Note: the PDK is modified. The flow below ran on IHP SG13G2 with a modified .lib file, in which the cells' delays, pin capacitances and power were randomly rescaled. The results are therefore not those of the original IHP SG13G2. The other PDK files (.lef, .gds, wire RC) are unchanged.

`src/rtl/gem_cluster_size_sched_pkg.sv`:
```
// Shared GEM cluster constants, field positions and scheduler state encoding.
// Imported by the cluster-size scheduler and its tag pipeline.
package gem_cluster_size_sched_pkg;

  localparam int GEM_CLUSTER_BITS = 14;
  localparam int GEM_SIZE_BITS    = 3;
  localparam int GEM_NVFATS       = 24;
  localparam int GEM_VFAT_BITS    = 5;

  localparam int GEM_SIZE_MSB  = 13;
  localparam int GEM_SIZE_LSB  = 11;
  localparam int GEM_VFAT_MSB  = 10;
  localparam int GEM_VFAT_LSB  = 6;
  localparam int GEM_STRIP_MSB = 5;
  localparam int GEM_STRIP_LSB = 0;

  localparam logic [1:0] ST_IDLE  = 2'd0;
  localparam logic [1:0] ST_ISSUE = 2'd1;
  localparam logic [1:0] ST_DRAIN = 2'd2;
  localparam logic [1:0] ST_DONE  = 2'd3;

  typedef logic [GEM_CLUSTER_BITS-1:0] gem_cluster_t;
  typedef logic [GEM_SIZE_BITS-1:0]    gem_size_t;

  function automatic logic vfat_ok(input gem_cluster_t c);
    return c[GEM_VFAT_MSB:GEM_VFAT_LSB] < GEM_VFAT_BITS'(GEM_NVFATS);
  endfunction

endpackage

```
`src/rtl/gem_size_tag_pipe.sv`:
```
// Delay line carrying {valid, pair index} alongside in-flight ROM lookups,
// so each returned size pair is written to the slots it was issued for.
module gem_size_tag_pipe #(
  parameter int DEPTH = 1,
  parameter int KW    = 2
) (
  input  logic          clock,
  input  logic          reset,
  input  logic          in_vld,
  input  logic [KW-1:0] in_k,
  output logic          out_vld,
  output logic [KW-1:0] out_k,
  output logic          busy
);

  logic [DEPTH-1:0] vq;
  logic [KW-1:0]    kq [DEPTH];

  always_ff @(posedge clock) begin
    if (reset) begin
      vq <= '0;
      for (int i = 0; i < DEPTH; i++) kq[i] <= '0;
    end else begin
      vq[0] <= in_vld;
      kq[0] <= in_k;
      for (int i = 1; i < DEPTH; i++) begin
        vq[i] <= vq[i-1];
        kq[i] <= kq[i-1];
      end
    end
  end

  assign out_vld = vq[DEPTH-1];
  assign out_k   = kq[DEPTH-1];
  assign busy    = |vq;

endmodule

```
`src/rtl/gem_cluster_size_sched.sv`:
```
// Schedules a GEM cluster burst through the two-port size ROM, one pair per
// clock, and gathers the returned sizes into a per-burst result vector.
module gem_cluster_size_sched
  import gem_cluster_size_sched_pkg::*;
#(
  parameter int NCLUSTERS   = 8,
  parameter int ROM_LATENCY = 1
) (
  input  logic                                 clock,
  input  logic                                 reset,
  input  logic [GEM_CLUSTER_BITS*NCLUSTERS-1:0] clusters_in,
  input  logic                                 clusters_vld,
  output logic                                 ready,
  output logic [GEM_CLUSTER_BITS-1:0]          lookup_cluster0,
  output logic [GEM_CLUSTER_BITS-1:0]          lookup_cluster1,
  input  logic [GEM_SIZE_BITS-1:0]             lookup_size0,
  input  logic [GEM_SIZE_BITS-1:0]             lookup_size1,
  output logic [GEM_SIZE_BITS*NCLUSTERS-1:0]   sizes_out,
  output logic [NCLUSTERS-1:0]                 sizes_mask,
  output logic                                 sizes_vld,
  output logic [7:0]                           drop_cnt
);

  localparam int NPAIRS = NCLUSTERS / 2;
  localparam int KW     = $clog2(NPAIRS + 1);
  localparam int CB     = GEM_CLUSTER_BITS;
  localparam int SB     = GEM_SIZE_BITS;

  logic [1:0]               state;
  logic [KW-1:0]            k;
  logic [CB*NCLUSTERS-1:0]  burst;
  logic                     last;
  logic                     accept;
  gem_cluster_t             nxt0;
  gem_cluster_t             nxt1;
  logic                     tag_vld;
  logic [KW-1:0]            tag_k;
  logic                     tag_busy;

  assign ready     = (state == ST_IDLE);
  assign sizes_vld = (state == ST_DONE);
  assign accept    = ready && clusters_vld;
  assign last      = (k == KW'(NPAIRS - 1));

  // Next pair is pre-registered so the lookup ports stay registered outputs.
  always_comb begin
    nxt0 = '0;
    nxt1 = '0;
    for (int p = 0; p < NPAIRS; p++) begin
      if (KW'(p) == k + KW'(1)) begin
        nxt0 = burst[CB*(2*p)   +: CB];
        nxt1 = burst[CB*(2*p+1) +: CB];
      end
    end
  end

  always_ff @(posedge clock) begin
    if (reset) begin
      state           <= ST_IDLE;
      k               <= '0;
      burst           <= '0;
      lookup_cluster0 <= '0;
      lookup_cluster1 <= '0;
    end else begin
      unique case (state)
        ST_IDLE: begin
          if (clusters_vld) begin
            burst           <= clusters_in;
            k               <= '0;
            lookup_cluster0 <= clusters_in[0  +: CB];
            lookup_cluster1 <= clusters_in[CB +: CB];
            state           <= ST_ISSUE;
          end
        end
        ST_ISSUE: begin
          k <= k + KW'(1);
          if (last) begin
            lookup_cluster0 <= '0;
            lookup_cluster1 <= '0;
            state           <= ST_DRAIN;
          end else begin
            lookup_cluster0 <= nxt0;
            lookup_cluster1 <= nxt1;
          end
        end
        ST_DRAIN: if (!tag_busy) state <= ST_DONE;
        ST_DONE:  state <= ST_IDLE;
        default:  state <= ST_IDLE;
      endcase
    end
  end

  gem_size_tag_pipe #(
    .DEPTH (ROM_LATENCY),
    .KW    (KW)
  ) u_tag (
    .clock   (clock),
    .reset   (reset),
    .in_vld  (state == ST_ISSUE),
    .in_k    (k),
    .out_vld (tag_vld),
    .out_k   (tag_k),
    .busy    (tag_busy)
  );

  // Writeback follows the tag pipe only; invalid VFATs land as zero.
  always_ff @(posedge clock) begin
    if (reset) begin
      sizes_out  <= '0;
      sizes_mask <= '0;
    end else if (accept) begin
      sizes_out  <= '0;
      sizes_mask <= '0;
    end else if (tag_vld) begin
      for (int i = 0; i < NCLUSTERS; i++) begin
        if (tag_k == KW'(i / 2)) begin
          if (vfat_ok(burst[CB*i +: CB])) begin
            sizes_out[SB*i +: SB] <= (i % 2 == 0) ? lookup_size0 : lookup_size1;
            sizes_mask[i]         <= 1'b1;
          end else begin
            sizes_out[SB*i +: SB] <= '0;
            sizes_mask[i]         <= 1'b0;
          end
        end
      end
    end
  end

  always_ff @(posedge clock) begin
    if (reset) begin
      drop_cnt <= '0;
    end else if (clusters_vld && !ready && drop_cnt != 8'hFF) begin
      drop_cnt <= drop_cnt + 8'd1;
    end
  end

endmodule

```
`config.mk`:
```
export PLATFORM = ihp-sg13g2
export DESIGN_NAME = gem_cluster_size_sched
export DESIGN_NICKNAME = d
export VERILOG_FILES = /design/src/rtl/gem_cluster_size_sched_pkg.sv /design/src/rtl/gem_size_tag_pipe.sv /design/src/rtl/gem_cluster_size_sched.sv
export SDC_FILE = /design/constraint.sdc
export NUM_CORES = 1
export LEC_CHECK = 0
export ABC_AREA = 1
export BUFFER_PORTS_ARGS = -buffer_cell sg13g2_buf_1
export CAP_MARGIN = 40
export CORE_UTILIZATION = 25
export DETAILED_ROUTE_END_ITERATION = 8
export LIB_FILES = /design/modified/sg13g2_stdcell_typ_1p20V_25C.lib
export PLACE_DENSITY = 0.5
export SLEW_MARGIN = 10
export SYNTH_ARGS = -nofsm -noshare
export SYNTH_HDL_FRONTEND = slang
export SYNTH_SLANG_ARGS = --single-unit
export TNS_END_PERCENT = 1
```
`constraint.sdc`:
```
create_clock -name clock -period 1.4 [get_ports clock]
set_clock_uncertainty 0.1 [all_clocks]
set_input_delay 0.35 -clock clock [delete_from_list [all_inputs] [get_ports clock]]
set_output_delay 0.35 -clock clock [all_outputs]
set_load 0.01 [all_outputs]
```
`ihp-sg13g2_excerpts/config.mk`:
```
# From ihp-sg13g2/config.mk (excerpt)
# A value set with ?= is a default, which the design's own settings replace.
export DONT_USE_CELLS += \
sg13g2_lgcp_1 \
sg13g2_sighold \
sg13g2_slgcp_1 \
sg13g2_dfrbp_2
export CORE_MARGIN ?= 17.5
export PLACE_DENSITY ?= 0.65
export MIN_ROUTING_LAYER    ?= Metal2
export MAX_ROUTING_LAYER    ?= Metal5
```
`ihp-sg13g2_excerpts/tech.lef`:
```
# From ihp-sg13g2/lef/sg13g2_tech.lef (excerpt)
LAYER Metal1
  TYPE ROUTING ;
  DIRECTION HORIZONTAL ;
  PITCH 0.42 ;
  WIDTH 0.16 ;
END Metal1
LAYER Metal2
  TYPE ROUTING ;
  DIRECTION VERTICAL ;
  PITCH 0.48 ;
  WIDTH 0.20 ;
END Metal2
LAYER Metal3
  TYPE ROUTING ;
  DIRECTION HORIZONTAL ;
  PITCH 0.42 ;
  WIDTH 0.20 ;
END Metal3
LAYER Metal4
  TYPE ROUTING ;
  DIRECTION VERTICAL ;
  PITCH 0.48 ;
  WIDTH 0.20 ;
END Metal4
LAYER Metal5
  TYPE ROUTING ;
  DIRECTION HORIZONTAL ;
  PITCH 0.42 ;
  WIDTH 0.20 ;
END Metal5
# From ihp-sg13g2/lef/sg13g2_stdcell.lef (excerpt)
SITE CoreSite
  CLASS CORE ;
  SIZE 0.48 BY 3.78 ;
END CoreSite
```
`ihp-sg13g2_excerpts/setRC.tcl`:
```
# From ihp-sg13g2/setRC.tcl (excerpt)
# kohm/um and pF/um, for estimates until the routed wires are extracted.
set_layer_rc -layer Metal2 -resistance 2.53519E-03 -capacitance 1.69121E-04
set_layer_rc -layer Metal3 -resistance 1.54329E-03 -capacitance 1.82832E-04
set_layer_rc -layer Metal4 -resistance 6.31424E-04 -capacitance 1.66454E-04
set_layer_rc -layer Metal5 -resistance 6.84051E-04 -capacitance 8.57431E-05
set_wire_rc -signal -resistance 2.07259E-03 -capacitance 1.73072E-04
set_wire_rc -clock -resistance 2.48603E-03 -capacitance 1.44812E-04
```
`ihp-sg13g2_excerpts/modified/cells.lib`:
```
/* Modified .lib (not the original IHP SG13G2 values) */
/* An excerpt, not the whole library; the values are the modified ones that the flow read. Cells:
   for some kinds of gate, the type with the most instances after synthesis of run 1. It also covers
   part of the worst setup path after layout of run 1. Delay tables are given for some arcs of that
   path, cut to the rows and columns near its slews and loads. Further tables are examples, with
   their first few index points only. Other cells, attributes and tables are omitted. */
/* /design/modified/sg13g2_stdcell_typ_1p20V_25C.lib (modified) */
library (sg13g2_stdcell_typ_1p20V_25C) {
  delay_model : table_lookup;
  capacitive_load_unit (1,pf);
  leakage_power_unit : "1pW";
  time_unit : "1ns";
  voltage_unit : "1V";
  input_threshold_pct_fall : 50;
  input_threshold_pct_rise : 50;
  nom_voltage : 1.2;
  output_threshold_pct_fall : 50;
  output_threshold_pct_rise : 50;
  slew_lower_threshold_pct_fall : 20;
  slew_lower_threshold_pct_rise : 20;
  slew_upper_threshold_pct_fall : 80;
  slew_upper_threshold_pct_rise : 80;
  power_lut_template (POWER_7x7ds1) {
    variable_1 : input_transition_time;
    variable_2 : total_output_net_capacitance;
  }
  lu_table_template (TIMING_DELAY_7x7ds1) {
    variable_1 : input_net_transition;
    variable_2 : total_output_net_capacitance;
  }
  power_lut_template (passive_POWER_7x1ds1) {
    variable_1 : input_transition_time;
  }
  cell (sg13g2_a21oi_1) {
    area : 9.072;
    cell_leakage_power : 287.337;
    pin (Y) {
      direction : "output";
      function : "!((A1*A2)+B1)";
      max_capacitance : 0.3;
      timing () {
        related_pin : "A1";
        timing_sense : negative_unate;
        timing_type : combinational;
        cell_rise (TIMING_DELAY_7x7ds1) {
          index_1 ("0.0186, 0.0966, 0.174");
          index_2 ("0.001, 0.0234");
          values ( \
            "0.0497248, 0.189425", \
            "0.0770067, 0.223832", \
            "0.0919408, 0.252759" \
          );
        }
      }
      internal_power () {
        related_pin : "B1";
        rise_power (POWER_7x7ds1) {
          index_1 ("0.0186, 0.0966, 0.174");
          index_2 ("0.001, 0.0234");
          values ( \
            "0.00390246, 0.00468108", \
            "0.00379902, 0.00424802", \
            "0.004067, 0.00411481" \
          );
        }
      }
    }
    pin (A1) {
      direction : "input";
      capacitance : 0.00316462;
      rise_capacitance : 0.00313522;
      fall_capacitance : 0.00319402;
    }
    pin (A2) {
      direction : "input";
      capacitance : 0.00320196;
      rise_capacitance : 0.00325061;
      fall_capacitance : 0.00315332;
    }
    pin (B1) {
      direction : "input";
      capacitance : 0.0030222;
      rise_capacitance : 0.00309624;
      fall_capacitance : 0.00294818;
    }
  }
  cell (sg13g2_and3_1) {
    area : 12.7008;
    cell_leakage_power : 410.654;
    pin (X) {
      direction : "output";
      function : "(A*B*C)";
      max_capacitance : 0.3;
      timing () {
        related_pin : "A";
        timing_sense : positive_unate;
        timing_type : combinational;
        cell_rise (TIMING_DELAY_7x7ds1) {
          index_1 ("0.0186, 0.0966");
          index_2 ("0.001, 0.0234, 0.039");
          values ( \
            "0.121366, 0.223436, 0.282786", \
            "0.164295, 0.267054, 0.326793" \
          );
        }
      }
    }
    pin (A) {
      direction : "input";
      capacitance : 0.00347394;
      rise_capacitance : 0.00346418;
      fall_capacitance : 0.00348368;
    }
    pin (B) {
      direction : "input";
      capacitance : 0.00344474;
      rise_capacitance : 0.00350245;
      fall_capacitance : 0.00338704;
    }
    pin (C) {
      direction : "input";
      capacitance : 0.0034558;
      rise_capacitance : 0.00352996;
      fall_capacitance : 0.00338164;
    }
  }
  cell (sg13g2_buf_8) {
    area : 23.5872;
    cell_leakage_power : 1136.01;
    pin (X) {
      direction : "output";
      function : "A";
      max_capacitance : 2.4;
      timing () {
        related_pin : "A";
        timing_sense : positive_unate;
        timing_type : combinational;
        cell_rise (TIMING_DELAY_7x7ds1) {
          index_1 ("0.0186, 0.0966, 0.174");
          index_2 ("0.001, 0.1872");
          values ( \
            "0.0860404, 0.198215", \
            "0.144265, 0.25825", \
            "0.182145, 0.299154" \
          );
        }
      }
    }
    pin (A) {
      direction : "input";
      capacitance : 0.00907973;
      rise_capacitance : 0.00923138;
      fall_capacitance : 0.00892808;
    }
  }
  cell (sg13g2_dfrbpq_1) {
    area : 48.9888;
    cell_leakage_power : 791.3;
    pin (Q) {
      direction : "output";
      function : "IQ";
      max_capacitance : 0.3;
    }
    pin (CLK) {
      direction : "input";
      capacitance : 0.00296356;
      rise_capacitance : 0.0031772;
      fall_capacitance : 0.0027143;
      internal_power () {
        rise_power (passive_POWER_7x1ds1) {
          index_1 ("0.0186, 0.0966, 0.174");
          values ( \
            "0.0118201, 0.0114067, 0.011435" \
          );
        }
      }
    }
    pin (D) {
      direction : "input";
      capacitance : 0.00151899;
      rise_capacitance : 0.0015082;
      fall_capacitance : 0.0015298;
    }
    pin (RESET_B) {
      direction : "input";
      capacitance : 0.00544273;
      rise_capacitance : 0.00545335;
      fall_capacitance : 0.00543387;
    }
    ff (IQ,IQN) {
      clear : "RESET_B'";
      clocked_on : "CLK";
      next_state : "D";
    }
  }
  cell (sg13g2_dfrbpq_2) {
    area : 50.8032;
    pin (Q) {
      direction : "output";
      function : "IQ";
      max_capacitance : 0.6;
      timing () {
        related_pin : "CLK";
        timing_sense : non_unate;
        timing_type : rising_edge;
        cell_fall (TIMING_DELAY_7x7ds1) {
          index_1 ("0.0186, 0.0966, 0.174");
          index_2 ("0.001, 0.0468, 0.078");
          values ( \
            "0.176804, 0.242919, 0.280082", \
            "0.216635, 0.282674, 0.319877", \
            "0.243469, 0.309503, 0.34671" \
          );
        }
      }
    }
    pin (CLK) {
      direction : "input";
      capacitance : 0.00297359;
      rise_capacitance : 0.0031876;
      fall_capacitance : 0.00272391;
    }
    pin (D) {
      direction : "input";
      capacitance : 0.00152291;
      rise_capacitance : 0.00151226;
      fall_capacitance : 0.00153357;
    }
    pin (RESET_B) {
      direction : "input";
      capacitance : 0.00548987;
      rise_capacitance : 0.00550096;
      fall_capacitance : 0.00548064;
    }
    ff (IQ,IQN) {
      clear : "RESET_B'";
      clocked_on : "CLK";
      next_state : "D";
    }
  }
  cell (sg13g2_inv_1) {
    area : 5.4432;
    cell_leakage_power : 138.607;
    pin (Y) {
      direction : "output";
      function : "!(A)";
      max_capacitance : 0.3;
      timing () {
        related_pin : "A";
        timing_sense : negative_unate;
        timing_type : combinational;
        cell_rise (TIMING_DELAY_7x7ds1) {
          index_1 ("0.0186, 0.0966, 0.174");
          index_2 ("0.001, 0.0234");
          values ( \
            "0.0199478, 0.08235", \
            "0.0386384, 0.123558", \
            "0.0479755, 0.156199" \
          );
        }
      }
    }
    pin (A) {
      direction : "input";
      capacitance : 0.00387106;
      rise_capacitance : 0.00394092;
      fall_capacitance : 0.00380121;
    }
  }
  cell (sg13g2_nand2_1) {
    area : 7.2576;
    cell_leakage_power : 160.054;
    pin (Y) {
      direction : "output";
      function : "!(A*B)";
      max_capacitance : 0.3;
      timing () {
        related_pin : "A";
        timing_sense : negative_unate;
        timing_type : combinational;
        cell_rise (TIMING_DELAY_7x7ds1) {
          index_1 ("0.0186, 0.0966");
          index_2 ("0.001, 0.0234");
          values ( \
            "0.0333955, 0.127685", \
            "0.0642472, 0.190384" \
          );
        }
      }
    }
    pin (A) {
      direction : "input";
      capacitance : 0.00285707;
      rise_capacitance : 0.00289836;
      fall_capacitance : 0.00281578;
    }
    pin (B) {
      direction : "input";
      capacitance : 0.00294834;
      rise_capacitance : 0.00306507;
      fall_capacitance : 0.0028316;
    }
  }
  cell (sg13g2_nor2_1) {
    area : 7.2576;
    cell_leakage_power : 144.287;
    pin (Y) {
      direction : "output";
      function : "!(A+B)";
      max_capacitance : 0.3;
      internal_power () {
        related_pin : "B";
        rise_power (POWER_7x7ds1) {
          index_1 ("0.0186, 0.0966");
          index_2 ("0.001, 0.0234");
          values ( \
            "0.00264085, 0.00313479", \
            "0.00254223, 0.00283533" \
          );
        }
      }
    }
    pin (A) {
      direction : "input";
      capacitance : 0.00343597;
      rise_capacitance : 0.00340376;
      fall_capacitance : 0.00346817;
    }
    pin (B) {
      direction : "input";
      capacitance : 0.00329854;
      rise_capacitance : 0.00338183;
      fall_capacitance : 0.00321523;
    }
  }
  cell (sg13g2_nor2_2) {
    area : 10.8864;
    pin (Y) {
      direction : "output";
      function : "!(A+B)";
      max_capacitance : 0.3;
      timing () {
        related_pin : "B";
        timing_sense : negative_unate;
        timing_type : combinational;
        cell_rise (TIMING_DELAY_7x7ds1) {
          index_1 ("0.0186, 0.0966, 0.174");
          index_2 ("0.0234, 0.039, 0.0648");
          values ( \
            "0.0993172, 0.144975, 0.219761", \
            "0.133242, 0.179925, 0.255235", \
            "0.161613, 0.212425, 0.289809" \
          );
        }
      }
    }
    pin (A) {
      direction : "input";
      capacitance : 0.00655775;
      rise_capacitance : 0.00650609;
      fall_capacitance : 0.00660942;
    }
    pin (B) {
      direction : "input";
      capacitance : 0.00633288;
      rise_capacitance : 0.00649877;
      fall_capacitance : 0.00616699;
    }
  }
  cell (sg13g2_tiehi) {
    area : 7.2576;
    cell_leakage_power : 138.197;
    pin (L_HI) {
      direction : "output";
      function : "1";
    }
  }
  cell (sg13g2_xnor2_1) {
    area : 14.5152;
    cell_leakage_power : 257.092;
    pin (Y) {
      direction : "output";
      function : "!(A^B)";
      max_capacitance : 0.3;
      timing () {
        related_pin : "A";
        timing_sense : non_unate;
        timing_type : combinational;
        cell_rise (TIMING_DELAY_7x7ds1) {
          index_1 ("0.0186, 0.0966");
          index_2 ("0.001, 0.0234");
          values ( \
            "0.0609236, 0.208785", \
            "0.0917703, 0.244813" \
          );
        }
      }
    }
    pin (A) {
      direction : "input";
      capacitance : 0.00719589;
      rise_capacitance : 0.00723837;
      fall_capacitance : 0.00715341;
    }
    pin (B) {
      direction : "input";
      capacitance : 0.00651304;
      rise_capacitance : 0.0065403;
      fall_capacitance : 0.00648577;
    }
  }
}
```
# results with the modified .lib
### Use of the excerpt's cells after synthesis of run 1

Cells by type:

| cell | number | total area (um^2) |
|---|---|---|
| nor2_1 | 322 | 2,336.9 |
| dfrbpq_1 | 189 | 9,258.9 |
| a21oi_1 | 101 | 916.3 |
| inv_1 | 85 | 462.7 |
| nand2_1 | 57 | 413.7 |
| buf_8 | 31 | 731.2 |
| xnor2_1 | 3 | 43.5 |
| and3_1 | 1 | 12.7 |
| nor2_2 | 1 | 10.9 |
| tiehi | 1 | 7.3 |
| types not in the excerpt (15) | 300 | 2,900.1 |
| all cells | 1,091 | 17,094.1 |

### Cell delays on the worst setup path of the routed design of run 1

With extracted wires. A load is pins plus wire; the timer also models wire resistance, so a delay can differ from the table's value at that load.

| start of the path | value |
|---|---|
| kind | reg-to-output |
| clock arrival at the launching flip-flop | 0.6394 ns |

Arc by arc:

| cell | arc | edges | wire delay to the input (ns) | input slew (ns) | fanout | load (pF) | cell delay (ns) |
|---|---|---|---|---|---|---|---|
| dfrbpq_2 | CLK to Q | rise to fall | 0.0000 | 0.0488 | 4 | 0.0240 | 0.2252 |
| nor2_2 | B to Y | fall to rise | 0.0003 | 0.0522 | 2 | 0.0269 | 0.1240 |
| buf_8 | A to X | rise to rise | 0.0009 | 0.1268 | 2 | 0.0169 | 0.1689 |
| buf_8 | A to X | rise to rise | 0.0002 | 0.0415 | 1 | 0.0150 | 0.1116 |

| at the end point | value |
|---|---|
| data arrival time | 1.2707 ns |
| data required time | 0.9500 ns |
| slack | -0.3207 ns |

# results with the modified .lib
==> results of run 1 <==
## routing by layer
layer / track usage [%] / share of wire, % / vias to the layer above
Metal5: 0 / 0 / -
Metal4: 0 / 0.77 / 0
Metal3: 12.1 / 49 / 41
Metal2: 15.5 / 50 / 3861
Metal1: - / - / 4813
## final cells by class
cell class | instances | area, um2 | area share [%]
tie cells | 189 | 1370 | 5.36
flip-flops and latches | 189 | 9340 | 36.5
repair buffers | 489 | 6590 | 25.8
multi-input cells | 737 | 6240 | 24.4
inverters | 88 | 494 | 1.93
clock buffers | 52 | 1530 | 5.99
## per-stage QoR
step / setup TNS (ps) / utilization (%) / worst slack [ps] / hold slack, ps / instance area, um2
after floorplan: 0 / - / 46.2 / 207 / 18500
after global placement: -68190 / 31.2 / -441 / 219 / 20900
after detailed placement: -70630 / 31.2 / -509 / 220 / 21000
after CTS: -26950 / 37.5 / -362 / 159 / 25200
after global routing: -46700 / 38.1 / -431 / 178 / 25600
final: -18310 / 38.1 / -321 / 178 / 25600
## power by group through the flow
stage	Sequential (uW)	Clock (uW)	Combinational (uW)
floorplan	10000	0	3710
global placement	10100	0	6090
detailed placement	10100	0	6120
CTS	10100	6840	7090
global route	10200	7100	7920
finish	10100	6740	7250
## timing repair
item,in CTS,in global routing
pin swaps,1,4
endpoints found under the setup margin,247,253
hold buffers,118,0
setup buffers,5,0
hold endpoints to repair,157,0
gates resized for setup,158,51
## cell families after synthesis
group	Yosys count	synth area share, %
AND/OR/NAND/NOR	595	28.0
flip-flops	189	54.2
buffers and inverters	164	9.62
AO/OA/AOI/OAI	138	7.86
XOR/XNOR	4	0.340
other	1	0.0425
## layout by cell type (no fill, tap or decap), types with 2 or more instances in the layout
master,n
nor2_1,315
buf_1,192
tiehi,189
dfrbpq_1,144
nor3_1,129
buf_8,123
dlygate4sd3_1,118
a21oi_1,100
inv_1,82
buf_2,58
nand2_1,54
nor2b_1,53
dfrbpq_2,45
a22oi_1,30
buf_4,29
buf_16,21
nand4_1,20
nor2_2,8
a221oi_1,7
inv_2,5
nor2b_2,4
nand2_2,4
nor3_2,4
xnor2_1,3
nand3_1,2
## critical path, stage by stage (launching register included)
cell and delay (ps):
dfrbpq_2 230, nor2_2 120, buf_8 170, buf_8 110
## worst paths after layout
path / startpoint / to / slack (ps) / cells after the start
hold reg to reg: burst[4] / burst[4] / 230 / 2
hold / removal: clusters_vld / burst[23] / 180 / 6
setup / recovery: state[0] / ready / -320 / 3
setup reg to reg: k[1] / lookup_cluster1[2] / -270 / 8
## sequential cells by signal, indices dropped and copies added (netlist names)
register and flops:
k 3, u_tag.kq 3, sizes_out 24, sizes_mask 8
burst 112, u_tag.busy 1, state 2, drop_cnt 8
lookup_cluster1 14, lookup_cluster0 14
==> flow_summary.ini, run 1 <==
[sta]
worst_pin_slew_ps = 461
setup_ws_ps = -321
slew_headroom_pct = 81.6
fin_crit_sh_pct = 123
final-setup-viol-count = 235
fmax_mhz = 581
finalHoldViolCount = 0
period_needed_ps = 1720
drv_slew = 0
rsz0062_at_grt = yes
drv_fanout = 1

[setup_path]
cp-end-kind = primary output
start_kind = flip-flop
critPathRequiredTime_ps = 950
critPathMaxFanout = 4
crit_type = reg2out
worstPathArrival_ps = 1270

[synth]
synthesis.area_um2 = 17100
yosysMostFrequentCell = nor2_1
syn_avg_cell_area_um2 = 15.7
syn_inst = 1091
synth_cell_types = 25
ys_top_cells_by_count = nor2_1 (322), dfrbpq_1 (189), nor3_1 (130)
yosys_warnings = 1
synth_largest_area_cell = dfrbpq_1
synth_top_area_share_pct = 54.2
synth-seq-cells = 189
synth_area_leaders = dfrbpq_1 (54%), nor2_1 (14%), nor3_1 (6.9%), a21oi_1 (5.4%), buf_8 (4.3%)
synthFlopType = dfrbpq_1
synth-seq-area-share_pct = 54.2

[status]
violations = fanout limit, setup timing
status = complete, but fails checks

[routing]
routed_via_density = 5.00
drc_errors = 0
wl_metal4_um = 351
wl_mm = 45.5
ant_nets = 0
routedWlPerCell_um = 26.1
metal3WireLength_mm = 22.2
vias = 8715
drtIter0Drc = 355
first_pass_iters = 4
drt-metal2-wl_mm = 23.0

[pwr]
pwr-share-comb_pct = 30.1
ir_drop_mv = 27.7
power.total_uw = 24100
switching_share_pct = 22.0
p_leak_uw = 6.33
power_frac_seq_pct = 41.9
p_per_area_nw_per_um2 = 941
power_switching_uw = 5300
p_clk_share_pct = 28.0
p_int_uw = 18700

[floorplanning]
io-pin-count = 191
die_h_um = 296
die_w_um = 296
row_count = 68
start_util_pct = 25.5
core_area_um2 = 67100
taps = 0
dieArea_um2 = 87900

[global_routing]
grt_pass1_wl_mm = 68.6
gr-usage-all-layers_pct = 6.82
grt_max_degree = 17
antenna_found_initial = 0
grt-ovfl-total = 0
grt_pass1_vias = 9633

[final_layout]
n_fill_cell = 4327
stdcell_count = 1744
drive_above_1_share_pct = 17.4
num-nets-final = 1864
n_antenna_cell = 0
area_growth_syn_to_layout_pct = 49.6

[cts]
cts_tree = done
clkTransAtPathRegs_ps = 50
cts_made_buffers = 49
clockRootBuffer = buf_8
htreeDepth = 5
cts_sinks = 189
clockBufferDepth = 3
insertion_delay_ps = 640

[place]
io_buffers = 190
dp_cells = 1569
gp_congestion = 0.528
dp_hpwl_mm = 35.7

[job]
drv_cap = 0

[hold_path]
hold_path.class = in2reg
(Power assumes the default switching activity.)
==> run 2: changes to the inputs <==
- CTS_BUF_LIST: default -> sg13g2_buf_4 sg13g2_buf_8 sg13g2_buf_16
# results with the modified .lib
==> run 2 against run 1 <==
Routed wire length about the same. Register-to-register slack lost 20 ps. Die area unchanged. Largest power group unchanged. Via count unchanged. The run still ends with fanout limit, setup timing unresolved. Critical endpoint unchanged. Critical path type unchanged. Maximum frequency down 0.13%. Hold slack got worse by 1.1 ps. Sequential share of layout area barely moved. Clock power shrank 0.6%. Final cell count stayed put. Design area barely moved. Worst setup slack lost 2.2 ps. Utilization about the same.
==> flow_summary.ini, run 2 (same netlist as run 1, synthesis figures left out) <==
[status]
status = complete, but fails checks
violations = fanout limit, setup timing

[cts]
clockRootBuffer = buf_8
clkTransAtPathRegs_ps = 50
cts_tree = done
insertion_delay_ps = 640
htreeDepth = 5
cts_made_buffers = 49
cts_sinks = 189
clockBufferDepth = 3

[sta]
setup_ws_ps = -323
drv_slew = 0
fmax_mhz = 580
final-setup-viol-count = 235
drv_fanout = 1
fin_crit_sh_pct = 123
finalHoldViolCount = 0
period_needed_ps = 1720
worst_pin_slew_ps = 463
rsz0062_at_grt = yes
tns_ps = -17620
slew_headroom_pct = 81.5

[pwr]
p_int_uw = 18700
p_leak_uw = 6.33
power_switching_uw = 5300
switching_share_pct = 22.1
ir_drop_mv = 27.7
power.total_uw = 24000
p_per_area_nw_per_um2 = 940
p_clk_share_pct = 27.9
pwr-share-comb_pct = 30.2
power_frac_seq_pct = 42.0

[final_layout]
area_growth_syn_to_layout_pct = 49.5
reg.largest.list = burst (112), sizes_out (24)
n_antenna_cell = 0
regMostFlops = burst
n_fill_cell = 4329
drive_above_1_share_pct = 17.2
largest_reg_flops = 112
fin_area_um2 = 25600
final_cell_mix = nor2_1 (315), buf_1 (192), tiehi (189)
num-nets-final = 1864
final_common_cell = nor2_1
fin_util_pct = 38.1

[routing]
metal3WireLength_mm = 22.2
routed_via_density = 5.00
first_pass_iters = 4
drt-metal2-wl_mm = 23.0
wl_mm = 45.5
drc_errors = 0
drtIter0Drc = 384
vias = 8715
routedWlPerCell_um = 26.1
wl_metal4_um = 293
ant_nets = 0

[setup_path]
start_kind = flip-flop
r2r_cells = 8
cp-end-kind = primary output
critPathRequiredTime_ps = 950
critPathMaxFanout = 4
crit_type = reg2out
worstPathArrival_ps = 1270

[floorplanning]
io-pin-count = 191
die_w_um = 296
taps = 0
start_util_pct = 25.5
dieArea_um2 = 87900
core_area_um2 = 67100
row_count = 68
die_h_um = 296

[global_routing]
grt_pass1_vias = 9632
grt_pass1_wl_mm = 68.6
grt-ovfl-total = 0
grt_max_degree = 17
gr-usage-all-layers_pct = 6.82
antenna_found_initial = 0

[job]
drv_cap = 0

[place]
pre_cts_slack_ps = -509
dp_hpwl_mm = 35.7
place_area_um2 = 21000
gp_congestion = 0.528
io_buffers = 190

[hold_path]
whs_path_depth = 6
hold_path.class = in2reg
-- run 2: cell count changes in the layout (fill, tap and decap cells not counted) --
cell   delta
buf_2     -3
inv_1     +3
-- run 2: layer usage --
| layer | GRT usage [%] | part of all wire (%) | vias to the layer above |
|---|---|---|---|
| Metal5 | 0 | 0 | - |
| Metal4 | 0 | 0.64 | 0 |
| Metal3 | 12.1 | 49 | 34 |
| Metal2 | 15.5 | 51 | 3867 |
| Metal1 | - | - | 4814 |
-- run 2: final cells by class --
type                            instances  area, um2  area share, %
Sequential cell                       189       9340           36.5
Timing Repair Buffer                  489       6590           25.8
Multi-Input combinational cell        737       6240           24.4
Clock buffer                           49       1500           5.89
Tie cell                              189       1370           5.37
Inverter                               88        494           1.93
Clock inverter                          3       16.3         0.0639
-- run 2: repair_timing --
action | CTS | global route
setup endpoints to repair | 247 | 253
hold buffers | 118 | 0
setup buffers | 5 | 0
gates resized for setup | 158 | 51
pin swaps | 1 | 4
hold endpoints to repair | 157 | 0
-- run 2: per-stage QoR --
| step | hold slack, ps | instances |
|---|---|---|
| finish | 177 | 1744 |
| floorplan | 207 | 1279 |
| detailed placement | 220 | 1569 |
| CTS | 158 | 1744 |
| global route | 166 | 1744 |
| global placement | 219 | 1568 |
-- run 2: power groups by stage --
stage               sequential (uW)  combinational [uW]  clock, uW
floorplan                     10000                3710          0
global placement              10100                6090          0
detailed placement            10100                6120          0
CTS                           10000                7090       6800
global route                  10200                7920       7060
finish                        10100                7240       6700
-- run 2: path summary, 6_finish.rpt --
path                            slack, ps         start                  to
worst max-delay path                 -320      state[0]               ready
worst min-delay path                  180  clusters_vld           burst[23]
worst max register to register       -290          k[1]  lookup_cluster1[2]
worst min register to register        230      burst[4]            burst[4]
-- run 2: worst max-delay path: stages (launching register included) --
cell	delay (ps)
dfrbpq_2	230
nor2_2	120
buf_8	170
buf_8	110
